## src/rtl/wisc_pkg.sv

```systemverilog
// Shared WISC types used by the execute-stage flag/branch logic
// and by the fetch-side branch predictor.
package wisc_pkg;

  typedef enum logic [3:0] {
    OP_ADD    = 4'b0000,
    OP_SUB    = 4'b0001,
    OP_XOR    = 4'b0010,
    OP_RED    = 4'b0011,
    OP_SLL    = 4'b0100,
    OP_SRA    = 4'b0101,
    OP_ROR    = 4'b0110,
    OP_PADDSB = 4'b0111,
    OP_LW     = 4'b1000,
    OP_SW     = 4'b1001,
    OP_LLB    = 4'b1010,
    OP_LHB    = 4'b1011,
    OP_B      = 4'b1100,
    OP_BR     = 4'b1101,
    OP_PCS    = 4'b1110,
    OP_HLT    = 4'b1111
  } opcode_t;

  typedef enum logic [2:0] {
    CC_NE     = 3'b000,
    CC_EQ     = 3'b001,
    CC_GT     = 3'b010,
    CC_LT     = 3'b011,
    CC_GTE    = 3'b100,
    CC_LTE    = 3'b101,
    CC_OV     = 3'b110,
    CC_UNCOND = 3'b111
  } ccc_t;

  typedef struct packed {
    logic n;
    logic z;
    logic v;
  } flags_t;

  typedef enum logic {
    RUN    = 1'b0,
    HALTED = 1'b1
  } fbu_state_t;

  typedef enum logic [1:0] {
    WR_NONE,
    WR_Z,
    WR_NZV
  } wr_class_t;

  // Which flag bits an opcode is allowed to overwrite.
  function automatic wr_class_t writer_class(input opcode_t op);
    case (op)
      OP_ADD, OP_SUB:                 writer_class = WR_NZV;
      OP_XOR, OP_SLL, OP_SRA, OP_ROR: writer_class = WR_Z;
      default:                        writer_class = WR_NONE;
    endcase
  endfunction

endpackage

```

## src/rtl/cond_eval.sv

```systemverilog
// Combinational branch-condition evaluator: (flags, condition code) -> taken.
module cond_eval
  import wisc_pkg::*;
(
  input  flags_t f,
  input  ccc_t   ccc,
  output logic   taken
);

  always_comb begin
    taken = 1'b0;
    case (ccc)
      CC_NE:     taken = ~f.z;
      CC_EQ:     taken = f.z;
      CC_GT:     taken = ~f.z & ~f.n;
      CC_LT:     taken = f.n;
      CC_GTE:    taken = f.z | (~f.z & ~f.n);
      CC_LTE:    taken = f.n | f.z;
      CC_OV:     taken = f.v;
      CC_UNCOND: taken = 1'b1;
      default:   taken = 1'b0;
    endcase
  end

endmodule

```

## src/rtl/flag_branch_unit.sv

```systemverilog
// Architectural N/Z/V flag register with same-cycle bypass into the
// conditional-branch resolver; halts when HLT commits.
module flag_branch_unit
  import wisc_pkg::*;
#(
  parameter int DATA_W = 16
) (
  input  logic              clk,
  input  logic              rst_n,
  input  logic              ex_valid,
  input  logic [3:0]        ex_opcode,
  input  logic [DATA_W-1:0] alu_result,
  input  logic              alu_ovfl,
  input  logic              stall,
  input  logic              flush,
  input  logic              br_valid,
  input  logic [2:0]        br_ccc,
  output logic [2:0]        flags,
  output logic              br_resolved,
  output logic              br_taken,
  output logic              halted
);

  opcode_t    op;
  fbu_state_t state_q, state_d;
  flags_t     flags_q, flags_d;
  logic       br_resolved_q, br_resolved_d;
  logic       br_taken_q, br_taken_d;
  logic       run, ex_fire, br_accept, cond_taken;
  logic [2:0] wr_mask, cand_vec, cur_vec, next_vec;

  always_comb begin
    op        = opcode_t'(ex_opcode);
    run       = (state_q == RUN);
    ex_fire   = ex_valid & ~flush & ~stall & run;
    br_accept = br_valid & ~stall & run;
    cand_vec  = {alu_result[DATA_W-1], ~|alu_result, alu_ovfl};
    cur_vec   = flags_q;
    wr_mask   = 3'b000;
    if (ex_fire) begin
      case (writer_class(op))
        WR_NZV:  wr_mask = 3'b111;
        WR_Z:    wr_mask = 3'b010;
        default: wr_mask = 3'b000;
      endcase
    end
  end

  // Per-bit merge: this vector is both the next committed value and the bypass.
  for (genvar gi = 0; gi < 3; gi++) begin : g_merge
    assign next_vec[gi] = wr_mask[gi] ? cand_vec[gi] : cur_vec[gi];
  end

  cond_eval u_cond_eval (
    .f     (flags_t'(next_vec)),
    .ccc   (ccc_t'(br_ccc)),
    .taken (cond_taken)
  );

  always_comb begin
    flags_d       = flags_t'(next_vec);
    state_d       = state_q;
    br_resolved_d = br_accept;
    br_taken_d    = br_taken_q;
    if (br_accept) br_taken_d = cond_taken;
    if (ex_fire && op == OP_HLT) state_d = HALTED;
  end

  always_ff @(posedge clk or negedge rst_n) begin
    if (!rst_n) begin
      state_q       <= RUN;
      flags_q       <= '0;
      br_resolved_q <= 1'b0;
      br_taken_q    <= 1'b0;
    end else begin
      state_q       <= state_d;
      flags_q       <= flags_d;
      br_resolved_q <= br_resolved_d;
      br_taken_q    <= br_taken_d;
    end
  end

  assign flags       = flags_q;
  assign br_resolved = br_resolved_q;
  assign br_taken    = br_taken_q;
  assign halted      = (state_q == HALTED);

endmodule

```

## config.mk

```make
export PLATFORM = ihp-sg13g2
export DESIGN_NAME = flag_branch_unit
export DESIGN_NICKNAME = d
export VERILOG_FILES = /design/src/rtl/wisc_pkg.sv /design/src/rtl/cond_eval.sv /design/src/rtl/flag_branch_unit.sv
export SDC_FILE = /design/constraint.sdc
export NUM_CORES = 1
export LEC_CHECK = 0
export BUFFER_PORTS_ARGS = -buffer_cell sg13g2_buf_1
export CORE_AREA = 18 18 81 84
export DETAILED_ROUTE_END_ITERATION = 10
export DIE_AREA = 0 0 99 102
export PLACE_DENSITY = 0.38
export REMOVE_ABC_BUFFERS = 1
export SLEW_MARGIN = 30
export SYNTH_ARGS = -nofsm -noshare
export SYNTH_HDL_FRONTEND = slang
export SYNTH_SLANG_ARGS = --single-unit
```

## constraint.sdc

```tcl
create_clock -name clk -period 1.45 [get_ports clk]
set_clock_uncertainty 0.2 [all_clocks]
set_input_delay 0.0725 -clock clk [delete_from_list [all_inputs] [get_ports clk]]
set_output_delay 0.0725 -clock clk [all_outputs]
set_load 0.05 [all_outputs]
```

==> results.json <==
{
  "fin_tns_setup_ns": 0,
  "cp_num_buf_inv": 2,
  "routedWlPerCell_um": 22.1,
  "antenna_found_initial": 0,
  "rsz0062_at_grt": "false",
  "timing.final.ws_setup_ns": 0.134,
  "r2r-start": "halted$_DFFE_PN0P_",
  "maxCapViolCount": 0,
  "clock_sinks": 6,
  "coreArea_um2": 4010,
  "grt_max_degree": 7,
  "h-tree-depth": 1,
  "crit_path_max_fanout": 3,
  "die-area_um2": 10100,
  "grt_pass1_wl_mm": 3.18,
  "dp_hpwl_mm": 1.81,
  "fin_cells": 91,
  "r2r_cells": 6,
  "grt_pass1_vias": 489,
  "track_usage_pct": 2.95,
  "syn_avg_cell_area_um2": 15.5,
  "crit_path_start_kind": "input port",
  "drv_fanout": 0,
  "max_freq_mhz": 760,
  "start_util_pct": 17.4,
  "clkTransAtPathRegs_ns": 0.04,
  "num_rows": 17,
  "ys_ff_latch": 6,
  "hold_depth": 3,
  "p_per_area_nw_per_um2": 443,
  "vdd.ir_drop.worst_v": 0.00124,
  "drt-total-wl_mm": 2.01,
  "dp_cells": 80,
  "min-delay-start": "stall",
  "design_area_um2": 1110,
  "crit_path_end_kind": "flop",
  "ys.flop_type": "dfrbpq_1",
  "n_antenna_cell": 0,
  "ant_nets": 0,
  "cellLeakagePower_nw": 186,
  "drtIter0Drc": 18,
  "critPathMaxStageDelay_ns": 0.36,
  "maxSlewHeadroom_pct": 91.0,
  "clk_path_buf_depth": 2,
  "rrSetupSlack_ns": 0.15,
  "post-route-period-util_pct": 90.8,
  "via_per_inst": 4.86,
  "r2r-end": "br_taken$_DFFE_PN0P_",
  "die_y_um": 102,
  "seq_area_frac_synth_pct": 42.1,
  "drc_errors": 0,
  "cp_slowest_cell": "dlygate4sd3_1",
  "layout.nets": 123,
  "nWellTaps": 0,
  "cts_tree": "built",
  "yosysTopAreaCell": "dfrbpq_1",
  "routabilityCongestion": 0.467,
  "vias": 442,
  "io_pins": 36,
  "cts-root-buf": "buf_2",
  "min_period_ns": 1.32,
  "synth_cells": 45,
  "worstHoldEndpoint": "halted$_DFFE_PN0P_",
  "worstSetupPathType": "input port to flop",
  "hold_path.class": "input port to flop",
  "synth.area.top_cells": "dfrbpq_1, nor4_1, mux2_2, inv_1, mux2_1",
  "drive_gt1_share_pct": 9.89,
  "io_buffers": 35,
  "final-setup-viol-count": 0,
  "syn_area_um2": 699,
  "crit_required_ns": 1.27,
  "worst_pin_slew_ns": 0.225,
  "synth_common_cells": "inv_1, dfrbpq_1, nor4_1",
  "clk_latency_ns": 0.14,
  "synth.most_common_cell": "inv_1",
  "place_area_um2": 953,
  "area_delta_synth_final_pct": 58.7,
  "crit_chain": "dlygate4sd3_1, buf_1, nor4_1, nand4_1, mux2_1, nand3_1, mux2_1, nand3_1",
  "cts_made_buffers": 3,
  "dp_worst_setup_slack_ns": 0.112,
  "critPathTopFamily": "buffers and inverters",
  "die_x_um": 99,
  "critical_path_arrival_ns": 1.13,
  "first_pass_iters": 3,
  "n_fill_cell": 277,
  "report.final.slew_viol_count": 0,
  "synth_cell_types": 20,
  "hold_violations": 0,
  "ys_warn_count": 1,
  "status": "complete, no violations",
  "netlist.area_leader.share_pct": 42.1,
  "grt-ovfl-total": 0
}
## flip-flops by register name, indices dropped and copies added (netlist names)
| register | count |
|---|---|
| flags | 3 |
| br_resolved | 1 |
| br_taken | 1 |
| halted | 1 |
## where the power goes
group	internal, mW	switching [mW]	total (mW)
Sequential	0.257	0.0113	0.268
Combinational	0.0593	0.0903	0.150
Clock	0.0405	0.0333	0.0739
## cell usage in the layout, fill, tap and decap left out, types with 2 or more instances in the layout
cell	n
o21ai_1	3
buf_1	36
nor3_1	2
or2_1	3
mux2_2	2
dfrbpq_1	6
nor4_1	5
mux2_1	2
buf_2	3
nand3_1	3
inv_1	7
dlygate4sd3_1	7
## worst max path at each step
stage	slack, ns	startpoint	cells after the start	end
3_5_place_dp	0.11	halted$_DFFE_PN0P_	6	br_taken$_DFFE_PN0P_
2_1_floorplan	0.04	halted$_DFFE_PN0P_	6	br_taken$_DFFE_PN0P_
4_1_cts	0.02	br_valid	5	br_resolved$_DFF_PN0_
5_1_grt	0.02	halted$_DFFE_PN0P_	6	br_taken$_DFFE_PN0P_
3_3_place_gp	0.15	halted$_DFFE_PN0P_	6	br_taken$_DFFE_PN0P_
6_report	0.13	alu_result[15]	8	br_taken$_DFFE_PN0P_
## logic make-up after synthesis
logic type             count (synthesis)  share of synthesized area, %
AND/OR/NAND/NOR                       22                          32.7
flip-flops                             6                          42.1
AO/OA/AOI/OAI                          5                          6.75
multiplexers                           4                          10.9
buffers and inverters                  7                          5.45
XOR/XNOR                               1                          2.08
## timing repair
action	CTS	global route
setup buffers	0	1
hold endpoints to repair	4	1
gates resized for setup	0	1
setup endpoints to repair	0	2
hold buffers	6	1
## worst min-delay path: stages
cell and delay [ns]:
buf_1 0.10, nor3_1 0.06, or2_1 0.09
## stage by stage
step                      util, %  hold slack [ns]  total power [mW]
after detailed placement     23.8           0.0927             0.410
after CTS                    26.9         0.000294             0.493
final                        27.6           0.0249             0.492
after global routing         27.6           0.0230             0.520
after floorplan                 -          -0.0384             0.361
after global placement       23.8           0.0982             0.411
## routing by layer
| metal | vias up | wire, µm | track usage, % |
|---|---|---|---|
| Metal5 | - | 0 | 0 |
| Metal4 | 0 | 10 | 0 |
| Metal3 | 6 | 933 | 4.27 |
| Metal1 | 257 | - | - |
| Metal2 | 179 | 1060 | 7.90 |
## area by class of cell
class	instances	area, µm²	area share (%)
Clock buffer	3	27.2	2.45
Inverter	7	38.1	3.44
Multi-Input combinational cell	32	374	33.7
Sequential cell	6	294	26.5
Timing Repair Buffer	43	376	33.9
(Power assumes the default switching activity.)
